<file path="src/rtl/mspu_uart_pkg.sv">
// Shared types and constants for the board-level UART transmit path.
package mspu_uart_pkg;

    typedef enum logic [1:0] {
        StIdle,
        StStart,
        StData,
        StStop
    } uart_tx_state_t;

    localparam int unsigned UART_DATA_BITS  = 8;
    localparam int unsigned UART_FRAME_BITS = 10;

endpackage

</file>
<file path="src/rtl/uart_tx_serializer.sv">
// 8N1 serializer: accepts one byte in IDLE and shifts it out LSB first at
// CLKS_PER_BIT clocks per bit.
module uart_tx_serializer
    import mspu_uart_pkg::*;
#(
    parameter int unsigned CLKS_PER_BIT = 868
) (
    input  logic                      clk,
    input  logic                      reset,
    input  logic                      in_valid,
    input  logic [UART_DATA_BITS-1:0] in_data,
    output logic                      in_ready,
    output logic                      busy,
    output logic                      uart_tx
);

    localparam int unsigned CntW = (CLKS_PER_BIT > 1) ? $clog2(CLKS_PER_BIT) : 1;

    uart_tx_state_t            state_q, state_d;
    logic [CntW-1:0]           baud_q, baud_d;
    logic [2:0]                bit_q, bit_d;
    logic [UART_DATA_BITS-1:0] shift_q, shift_d;
    logic                      tc;

    assign tc = (baud_q == CntW'(CLKS_PER_BIT - 1));

    always_ff @(posedge clk or negedge reset) begin
        if (!reset) begin
            state_q <= StIdle;
            baud_q  <= '0;
            bit_q   <= '0;
            shift_q <= '0;
        end else begin
            state_q <= state_d;
            baud_q  <= baud_d;
            bit_q   <= bit_d;
            shift_q <= shift_d;
        end
    end

    always_comb begin
        state_d = state_q;
        baud_d  = baud_q;
        bit_d   = bit_q;
        shift_d = shift_q;
        unique case (state_q)
            StIdle: begin
                if (in_valid) begin
                    shift_d = in_data;
                    baud_d  = '0;
                    bit_d   = '0;
                    state_d = StStart;
                end
            end
            StStart: begin
                if (tc) begin
                    baud_d  = '0;
                    state_d = StData;
                end else begin
                    baud_d = baud_q + 1'b1;
                end
            end
            StData: begin
                if (tc) begin
                    baud_d  = '0;
                    shift_d = shift_q >> 1;
                    if (bit_q == 3'(UART_DATA_BITS - 1)) begin
                        state_d = StStop;
                    end else begin
                        bit_d = bit_q + 1'b1;
                    end
                end else begin
                    baud_d = baud_q + 1'b1;
                end
            end
            StStop: begin
                if (tc) begin
                    baud_d  = '0;
                    state_d = StIdle;
                end else begin
                    baud_d = baud_q + 1'b1;
                end
            end
            default: state_d = StIdle;
        endcase
    end

    // Line is driven from registered state only, so async reset forces it high at once.
    always_comb begin
        in_ready = 1'b0;
        busy     = 1'b1;
        uart_tx  = 1'b1;
        unique case (state_q)
            StIdle: begin
                in_ready = 1'b1;
                busy     = 1'b0;
            end
            StStart: uart_tx = 1'b0;
            StData:  uart_tx = shift_q[0];
            StStop:  uart_tx = 1'b1;
            default: uart_tx = 1'b1;
        endcase
    end

endmodule

</file>
<file path="src/rtl/uart_tx_arbiter.sv">
// Round-robin arbiter with packet locking in front of a single 8N1 UART
// transmitter shared by NUM_REQ byte-stream requesters.
module uart_tx_arbiter
    import mspu_uart_pkg::*;
#(
    parameter int unsigned NUM_REQ      = 4,
    parameter int unsigned CLKS_PER_BIT = 868
) (
    input  logic                                          clk,
    input  logic                                          reset,
    input  logic [NUM_REQ-1:0]                            req_valid,
    input  logic [NUM_REQ-1:0][UART_DATA_BITS-1:0]        req_data,
    input  logic [NUM_REQ-1:0]                            req_last,
    output logic [NUM_REQ-1:0]                            req_ready,
    output logic [$clog2(NUM_REQ)-1:0]                    grant_id,
    output logic                                          locked,
    output logic                                          busy,
    output logic                                          uart_tx
);

    localparam int unsigned IdW = $clog2(NUM_REQ);

    logic [IdW-1:0] ptr_q, ptr_d;
    logic [IdW-1:0] grant_q, grant_d;
    logic           locked_q, locked_d;

    logic [IdW:0]   cand;
    logic [IdW-1:0] pick, sel;
    logic           any_valid, sel_valid, ser_ready, accept;

    // First valid requester at or after the pointer, wrapping modulo NUM_REQ.
    always_comb begin
        cand      = '0;
        pick      = '0;
        any_valid = 1'b0;
        for (int i = 0; i < NUM_REQ; i++) begin
            cand = {1'b0, ptr_q} + (IdW + 1)'(i);
            if (cand >= (IdW + 1)'(NUM_REQ)) begin
                cand = cand - (IdW + 1)'(NUM_REQ);
            end
            if (!any_valid && req_valid[cand[IdW-1:0]]) begin
                any_valid = 1'b1;
                pick      = cand[IdW-1:0];
            end
        end
    end

    assign sel       = locked_q ? grant_q : pick;
    assign sel_valid = locked_q ? req_valid[grant_q] : any_valid;
    assign accept    = sel_valid && ser_ready;

    always_comb begin
        req_ready = '0;
        if (accept) begin
            req_ready[sel] = 1'b1;
        end
    end

    always_comb begin
        ptr_d    = ptr_q;
        grant_d  = grant_q;
        locked_d = locked_q;
        if (accept) begin
            grant_d  = sel;
            locked_d = !req_last[sel];
            if (req_last[sel]) begin
                ptr_d = (sel == IdW'(NUM_REQ - 1)) ? '0 : sel + 1'b1;
            end
        end
    end

    always_ff @(posedge clk or negedge reset) begin
        if (!reset) begin
            ptr_q    <= '0;
            grant_q  <= '0;
            locked_q <= 1'b0;
        end else begin
            ptr_q    <= ptr_d;
            grant_q  <= grant_d;
            locked_q <= locked_d;
        end
    end

    assign grant_id = grant_q;
    assign locked   = locked_q;

    uart_tx_serializer #(
        .CLKS_PER_BIT(CLKS_PER_BIT)
    ) u_serializer (
        .clk     (clk),
        .reset   (reset),
        .in_valid(sel_valid),
        .in_data (req_data[sel]),
        .in_ready(ser_ready),
        .busy    (busy),
        .uart_tx (uart_tx)
    );

endmodule

</file>
<file path="config.mk">
export PLATFORM = asap7
export DESIGN_NAME = uart_tx_arbiter
export DESIGN_NICKNAME = d
export VERILOG_FILES = /design/src/rtl/mspu_uart_pkg.sv /design/src/rtl/uart_tx_serializer.sv /design/src/rtl/uart_tx_arbiter.sv
export SDC_FILE = /design/constraint.sdc
export NUM_CORES = 1
export LEC_CHECK = 0
export BUFFER_PORTS_ARGS = -buffer_cell BUFx4_ASAP7_75t_R
export CORE_ASPECT_RATIO = 0.9
export CORE_MARGIN = 1
export CORE_UTILIZATION = 35
export CORNER = TC
export DETAILED_ROUTE_END_ITERATION = 12
export PLACE_DENSITY_LB_ADDON = 0.05
export SYNTH_ARGS = -nofsm -noshare
export SYNTH_HDL_FRONTEND = slang
export SYNTH_SLANG_ARGS = --single-unit
</file>
<file path="constraint.sdc">
# times in ps, capacitances in fF
create_clock -name clk -period 370 [get_ports clk]
set_input_delay 74 -clock clk [delete_from_list [all_inputs] [get_ports clk]]
set_output_delay 74 -clock clk [all_outputs]
set_load 3 [all_outputs]
</file>
==> results of run 1 <==
cells by family (layout without fill, tap and decap cells):
| logic type | count (synthesis) | in the layout | share of synthesized area [%] |
|---|---|---|---|
| compound gates | 90 | 90 | 31.67 |
| flops | 28 | 28 | 32.79 |
| xor+xnor | 2 | 2 | 0.9910 |
| buf+inv | 34 | 91 | 7.162 |
| other cells | 1 | 28 | 0.1351 |
| simple gates | 97 | 97 | 27.25 |
report_power, final:
| part | internal, µW | switching (µW) | total (µW) |
|---|---|---|---|
| clock | 9.68 | 28.8 | 38.5 |
| combinational | 19.7 | 18.5 | 38.3 |
| sequential | 63.8 | 0 | 63.8 |
| total | 93.2 | 47.4 | 141 |
worst max-delay path, delay by kind of cell (launching register included):
family,cells,cell delay (ps)
flip-flops,1,71
AND/OR/NAND/NOR,1,38
AO/OA/AOI/OAI,3,104
buffers and inverters,2,47
worst min-delay path by stage:
stage | startpoint | endpoint | slack, ps
after floorplan | reset | grant_id[0]$_DFFE_PN0P_ | 53
after global placement | u_serializer.bit_q[2]$_DFFE_PN0P_ | u_serializer.bit_q[2]$_DFFE_PN0P_ | 62
after detailed placement | u_serializer.bit_q[2]$_DFFE_PN0P_ | u_serializer.bit_q[2]$_DFFE_PN0P_ | 64
after CTS | reset | u_serializer.bit_q[1]$_DFFE_PN0P_ | 21
after global routing | reset | u_serializer.baud_q[9]$_DFFE_PN0P_ | 18
final | reset | u_serializer.bit_q[1]$_DFFE_PN0P_ | 20
through the flow:
stage / power [µW] / util (%)
global placement: 104.6 / 44.98
floorplan: 88.14 / -
finish: 140.6 / 45.75
global route: 146.1 / 45.75
detailed placement: 104.5 / 44.98
CTS: 141.8 / 45.60
area by class of cell:
class,instances,share of cell area (%)
Multi-Input combinational cell,189,47.25
Clock buffer,3,0.5314
Sequential cell,28,25.79
Tie cell,28,2.976
Tap cell,66,4.676
Inverter,21,2.303
Timing Repair Buffer,66,16.29
Clock inverter,1,0.1771
routing by layer:
layer | GRT usage, % | up-vias
M7 | 0 | -
M6 | 0 | 0
M5 | 1.854 | 0
M4 | 2.054 | 38
M3 | 12.33 | 114
M2 | 15.26 | 1389
M1 | - | 1019
state kept, by name, indices dropped and copies added, names as in the netlist:
name                  count
u_serializer.shift_q      8
u_serializer.bit_q        3
ptr_q                     2
grant_id                  2
u_serializer.baud_q      10
locked                    1
u_serializer.state_q      2
cells in the final DEF, fill, tap and decap left out:
| master | netlist | layout |
|---|---|---|
| AND2x2 | 16 | 15 |
| AND2x4 | 2 | 3 |
| AND3x1 | 4 | 4 |
| AND4x1 | 2 | 2 |
| AO211x2 | 1 | 1 |
| AO21x1 | 20 | 20 |
| AO221x1 | 4 | 4 |
| AO22x2 | 1 | 1 |
| AO32x1 | 9 | 9 |
| AOI211x1 | 1 | 1 |
| AOI21x1 | 19 | 19 |
| AOI221x1 | 2 | 2 |
| AOI22x1 | 1 | 1 |
| BUFx2 | 5 | 3 |
| BUFx3 | 2 | 15 |
| BUFx4 | 0 | 46 |
| BUFx4f | 1 | 1 |
| BUFx6f | 5 | 4 |
| DFFASRHQNx1 | 28 | 28 |
| INVx1 | 20 | 20 |
| INVx3 | 0 | 2 |
| NAND2x1 | 34 | 34 |
| NAND3x1 | 1 | 1 |
| NOR2x1 | 21 | 21 |
| OA211x2 | 6 | 6 |
| OA21x2 | 13 | 13 |
| OAI21x1 | 13 | 13 |
| OR2x2 | 4 | 4 |
| OR3x1 | 7 | 7 |
| OR3x2 | 1 | 1 |
| OR4x1 | 3 | 3 |
| OR5x1 | 2 | 2 |
| TIEHIx1 | 1 | 28 |
| XNOR2x2 | 2 | 2 |
what timing repair did:
| action | in CTS | in global routing |
|---|---|---|
| endpoints found under the setup margin | 4 | 4 |
| pin swaps | 6 | 6 |
| endpoints found under the hold margin | 0 | 0 |
| setup buffers | 2 | 0 |
| gates resized for setup | 4 | 5 |
==> impl_metrics.json, run 1 <==
{
  "outcome": "complete, but fails checks",
  "violations": "setup timing",
  "routabilityCongestion": 0.5207,
  "yosysSeqAreaShare_pct": 32.79,
  "place_inst": 396,
  "endpoint": "req_ready[0]",
  "power_density_mw_per_mm2": 3416,
  "skew_ps": 7.309,
  "fin_crit_sh_pct": 104.6,
  "crit_fanout": 6,
  "yosys.area.top_type": "DFFASRHQNx1",
  "core_um2": 89.97,
  "ys_ff_latch": 28,
  "grt_usage_pct": 6.455,
  "clk_path_buf_depth": 2,
  "cts_hold_buf": 0,
  "num_antenna_cells": 0,
  "drt_pass1_iterations": 2,
  "worst_hold_path_type": "in -> async",
  "boundaryPins": 51,
  "areaGrowthSynthToFinish_pct": 27.16,
  "wl_m2_um": 289,
  "die_width_um": 12.14,
  "timing.rr.end": "u_serializer.baud_q[9]$_DFFE_PN0P_",
  "fin_cells": 402,
  "r2r_start": "u_serializer.baud_q[2]$_DFFE_PN0P_",
  "critPathCaptureType": "output pin",
  "max_slew_margin_pct": 76.51,
  "ir_drop_mv": 1.090,
  "rows": 33,
  "r2r_setup_slack_ps": 38,
  "netlist_top_cells_area": "DFFASRHQNx1, NAND2x1, AOI21x1, NOR2x1, AO21x1",
  "required_ps": 296,
  "cts_tree": "done",
  "seqCellArea_um2": 10.61,
  "cts_made_buffers": 3,
  "cts_root_buf": "BUFx2",
  "max_freq_mhz": 2584,
  "drt_iter0_drc": 58,
  "wl_m4_um": 49,
  "clk_latency_ps": 55,
  "wl_m3_um": 319,
  "period_needed_ps": 387.0,
  "drt-total-wl_um": 690,
  "grt_max_degree": 29,
  "worst_slack_ps": -17.02,
  "dpl_cell_area_um2": 40.47,
  "multi_input_area_um2": 19.45,
  "fin_area_um2": 41.16,
  "postSynth.asyncResetShare_pct": 100.0,
  "place_hpwl_um": 560,
  "synth_cells": 252,
  "crit_path_frequent_cell": "OA211x2",
  "cp.arrival_ps": 313,
  "synth.distinct_cells": 33,
  "path_cells": "BUFx3, OA211x2, OA211x2, AOI221x1, AND3x1, BUFx6f",
  "slowest_stage": "DFFASRHQNx1",
  "setup_violations": 4,
  "drive_gt1_share_pct": 34.82,
  "fillers": 492,
  "hold_viol": 0,
  "yosys_warnings": 1,
  "nets": 379,
  "syn_avg_cell_area_um2": 0.1284,
  "grt-ovfl-total": 0,
  "path_clk_slew_ps": 53,
  "clkSinkCount": 28,
  "grt_pass1_wl_um": 1141,
  "hold_ws_ps": 19.79,
  "synth_area_um2": 32.37,
  "viasPerCell": 6.368,
  "r2r_cells": 7,
  "die_area_um2": 135.0,
  "num_vias": 2560,
  "synth_top_area_share_pct": 32.79,
  "htree_num_levels": 1,
  "setup_tns_ps": -63.07,
  "cap_violations": 0,
  "ys.flop_type": "DFFASRHQNx1",
  "worstSetupStartpointType": "flop",
  "p_leak_uw": 0.03706,
  "netlist_top_cells_count": "NAND2x1, DFFASRHQNx1, NOR2x1",
  "route.top_layer_used": "M5",
  "die-height_um": 11.12,
  "wl_per_cell_um": 1.716,
  "slew_viol_final": 0,
  "crit_start": "ptr_q[1]$_DFFE_PN0P_",
  "synth_most_common_cell": "NAND2x1",
  "grt_pass1_vias": 2427,
  "worst_path_largest_cell_delay_ps": 71,
  "rsz0062_at_grt": "yes",
  "numPortBuffers": 50,
  "worst_pin_slew_ps": 75.15,
  "drtAntennaViolNets": 0,
  "critPathKind": "reg -> out",
  "pre_cts_ws_ps": 6.267,
  "post-route-drc-count": 0,
  "initial_core_util_pct": 35.98
}
Power figures use the tool's default switching activity.
==> inputs of run 2 (changes only) <==
--- a/config.mk
+++ b/config.mk
@@ -14,4 +14,6 @@
 export PLACE_DENSITY_LB_ADDON = 0.05
 export SYNTH_ARGS = -nofsm -noshare
 export SYNTH_HDL_FRONTEND = slang
+export SYNTH_HIERARCHICAL = 1
+export SYNTH_MINIMUM_KEEP_SIZE = 0
 export SYNTH_SLANG_ARGS = --single-unit
==> run 2 against run 1 <==
Effect of this change: sequential cell count stayed put; clock power rose by 17%; maximum frequency is 5.9% lower; count of clock-buffer cells in the layout rose by 1; die area up 8.7%; synthesized cell count up 12%; register-to-register slack worse by 45 ps; largest cell class unchanged; the run still ends with setup timing unresolved; sequential power shrank 16%; hold slack better by 4.6 ps; highest routed layer unchanged; final cell count grew 11%.
==> impl_metrics.json, run 2 <==
{
  "die_area_um2": 146.7,
  "reg.largest.list": "u_serializer/baud_q x10, u_serializer/shift_q x8, u_serializer/bit_q x3",
  "crit_path_frequent_cell": "OR3x1",
  "grt_max_degree": 29,
  "clk_latency_ps": 53,
  "num_vias": 2832,
  "dpl_cell_area_um2": 44.50,
  "worst_hold_path_type": "in -> async",
  "required_ps": 296,
  "drive_gt1_share_pct": 48.41,
  "slowest_stage": "DFFASRHQNx1",
  "areaGrowthSynthToFinish_pct": 31.87,
  "ys_ff_latch": 28,
  "cts_tree": "done",
  "synth_compound_area_share_pct": 31.83,
  "final_common_cell": "BUFx4",
  "yosys.area_share.simple_pct": 28.93,
  "final_cell_mix": "BUFx4, DFFASRHQNx1, TIEHIx1",
  "ys.flop_type": "DFFASRHQNx1",
  "fin_area_um2": 47.18,
  "violations": "setup timing",
  "worst_path_largest_cell_delay_ps": 84,
  "wl_m3_um": 366,
  "synth_cells": 282,
  "critPathCaptureType": "output pin",
  "outcome": "complete, but fails checks",
  "hold_ws_ps": 24.42,
  "htree_num_levels": 1,
  "synthXorXnorAreaFrac_pct": 0.4482,
  "place_hpwl_um": 593.3,
  "max_slew_margin_pct": 67.15,
  "netlist_top_cells_area": "DFFASRHQNx1, OAI21x1, NAND2x1, OA211x2, AND2x2",
  "numPortBuffers": 50,
  "yosysSeqAreaShare_pct": 29.67,
  "critPathKind": "reg -> out",
  "path_cells": "INVx1, BUFx3, OR3x1, OA211x2, OR3x1, AND2x2, BUFx6f",
  "clkSinkCount": 28,
  "wl_per_cell_um": 1.710,
  "grt_pass1_wl_um": 1276,
  "drtAntennaViolNets": 0,
  "setup_tns_ps": -151.7,
  "synth_top_area_share_pct": 29.67,
  "crit_fanout": 5,
  "core_um2": 100.0,
  "die_width_um": 12.66,
  "yosys.area_share.adder_pct": 0,
  "setup_violations": 5,
  "boundaryPins": 51,
  "grt-ovfl-total": 0,
  "p_leak_uw": 0.05019,
  "cap_violations": 0,
  "clk_path_buf_depth": 2,
  "synth_most_common_cell": "DFFASRHQNx1",
  "drt_pass1_iterations": 4,
  "period_needed_ps": 411.4,
  "initial_core_util_pct": 35.77,
  "max_freq_mhz": 2431,
  "path_clk_slew_ps": 50,
  "yosys.area.top_type": "DFFASRHQNx1",
  "largest_reg_flops": 10,
  "slew_viol_final": 0,
  "cts_made_buffers": 3,
  "die-height_um": 11.59,
  "netlist_top_cells_count": "DFFASRHQNx1, INVx1, NAND2x1",
  "worstSetupStartpointType": "flop",
  "wl_m4_um": 58,
  "num_antenna_cells": 0,
  "grt_pass1_vias": 2728,
  "post-route-drc-count": 0,
  "rows": 35,
  "synth_comb_area_leader": "compound AO/OA/AOI/OAI gates",
  "grt_usage_pct": 6.464,
  "synth.distinct_cells": 36,
  "ir_drop_mv": 1.375,
  "fin_crit_sh_pct": 111.2,
  "syn_avg_cell_area_um2": 0.1269,
  "drt-total-wl_um": 766,
  "cts_root_buf": "BUFx2",
  "hold_viol": 0,
  "routabilityCongestion": 0.5008,
  "largest-register": "u_serializer/baud_q",
  "yosys_warnings": 33,
  "worst_slack_ps": -41.42,
  "viasPerCell": 6.321,
  "cp.arrival_ps": 337,
  "rsz0062_at_grt": "yes",
  "nets": 421,
  "skew_ps": 5.849,
  "worst_pin_slew_ps": 105.1,
  "synth_area_um2": 35.78,
  "postSynth.asyncResetShare_pct": 100.0,
  "wl_m2_um": 321,
  "drt_iter0_drc": 46,
  "power_density_mw_per_mm2": 2692
}
[run 2: cell count changes after synthesis, moves of 7 or more]
cell | previous run | this run
OAI21x1 | 13 | 21
AND2x2 | 16 | 23
NAND2x1 | 34 | 24
AO32x1 | 9 | 0
OA211x2 | 6 | 18
NOR2x1 | 21 | 8
AO21x2 | 0 | 10
AOI21x1 | 19 | 9
[run 2: cells by family (layout without fill, tap and decap cells)]
group,Yosys count,in the layout
compound gates,103,103
xor+xnor,1,1
buf+inv,45,115
flops,28,28
other cells,2,28
simple gates,103,103
[run 2: repair_timing]
item | CTS | global route
gates cloned | 0 | 1
hold buffers | 0 | 0
setup buffers | 5 | 4
pin swaps | 8 | 20
endpoints found under the setup margin | 7 | 11
gates resized for setup | 13 | 17
[run 2: layout make-up]
type | instances | area [µm²]
clock buffer | 4 | 0.3937
fill | 554 | 52.84
inverter | 26 | 1.196
multi-input combinational | 207 | 22.61
sequential | 28 | 10.61
tap | 70 | 2.041
tie | 28 | 1.225
timing repair buffer | 85 | 9.098
[run 2: critical path: cells and delay by family (launching register included)]
kind / cells / cell delay [ps]
and+or+nand+nor: 3 / 95
DFF: 1 / 84
AOI/OAI and AO/OA: 1 / 44
buffers and inverters: 3 / 59
[run 2: stage by stage]
| step | util (%) | cells | total power [µW] | setup slack [ps] |
|---|---|---|---|---|
| 2_1_floorplan | - | 308 | 68.50 | 7.318 |
| 3_3_place_gp | 44.49 | 434 | 83.97 | -8.801 |
| 3_5_place_dp | 44.49 | 434 | 83.93 | -11.57 |
| 4_1_cts | 45.86 | 443 | 127.6 | -41.51 |
| 5_1_grt | 47.17 | 448 | 131.2 | -55.35 |
| 6_report | 47.17 | 448 | 127.0 | -41.42 |
[run 2: worst paths after layout]
kind,slack [ps],startpoint,depth (start not counted),to
worst max-delay path,-41,ptr_q[1]$_DFFE_PN0P_,7,req_ready[1]
worst min-delay path,24,reset,1,u_serializer/shift_q[4]$_DFFE_PN0P_
worst max register to register,-7,ptr_q[1]$_DFFE_PN0P_,12,u_serializer/shift_q[7]$_DFFE_PN0P_
worst min register to register,60,u_serializer/bit_q[2]$_DFFE_PN0P_,1,u_serializer/bit_q[2]$_DFFE_PN0P_
max in group asynchronous,322,reset,1,u_serializer/baud_q[3]$_DFFE_PN0P_
min in group clk,60,u_serializer/bit_q[2]$_DFFE_PN0P_,1,u_serializer/bit_q[2]$_DFFE_PN0P_
[run 2: metal layers]
layer | global-route usage, % | up-vias | part of all wire [%]
M1 | - | 1146 | -
M2 | 15.30 | 1562 | 42
M3 | 12.23 | 104 | 48
M4 | 2.363 | 20 | 7.6
M5 | 1.680 | 0 | 2.5
M6 | 0 | 0 | 0
M7 | 0 | - | 0
[run 2: report_power, final]
| part | internal (µW) | total, µW | switching (µW) |
|---|---|---|---|
| logic | 16.5 | 28.4 | 11.9 |
| registers | 53.6 | 53.6 | 0.0000000345 |
| clock network | 17.5 | 45.0 | 27.5 |
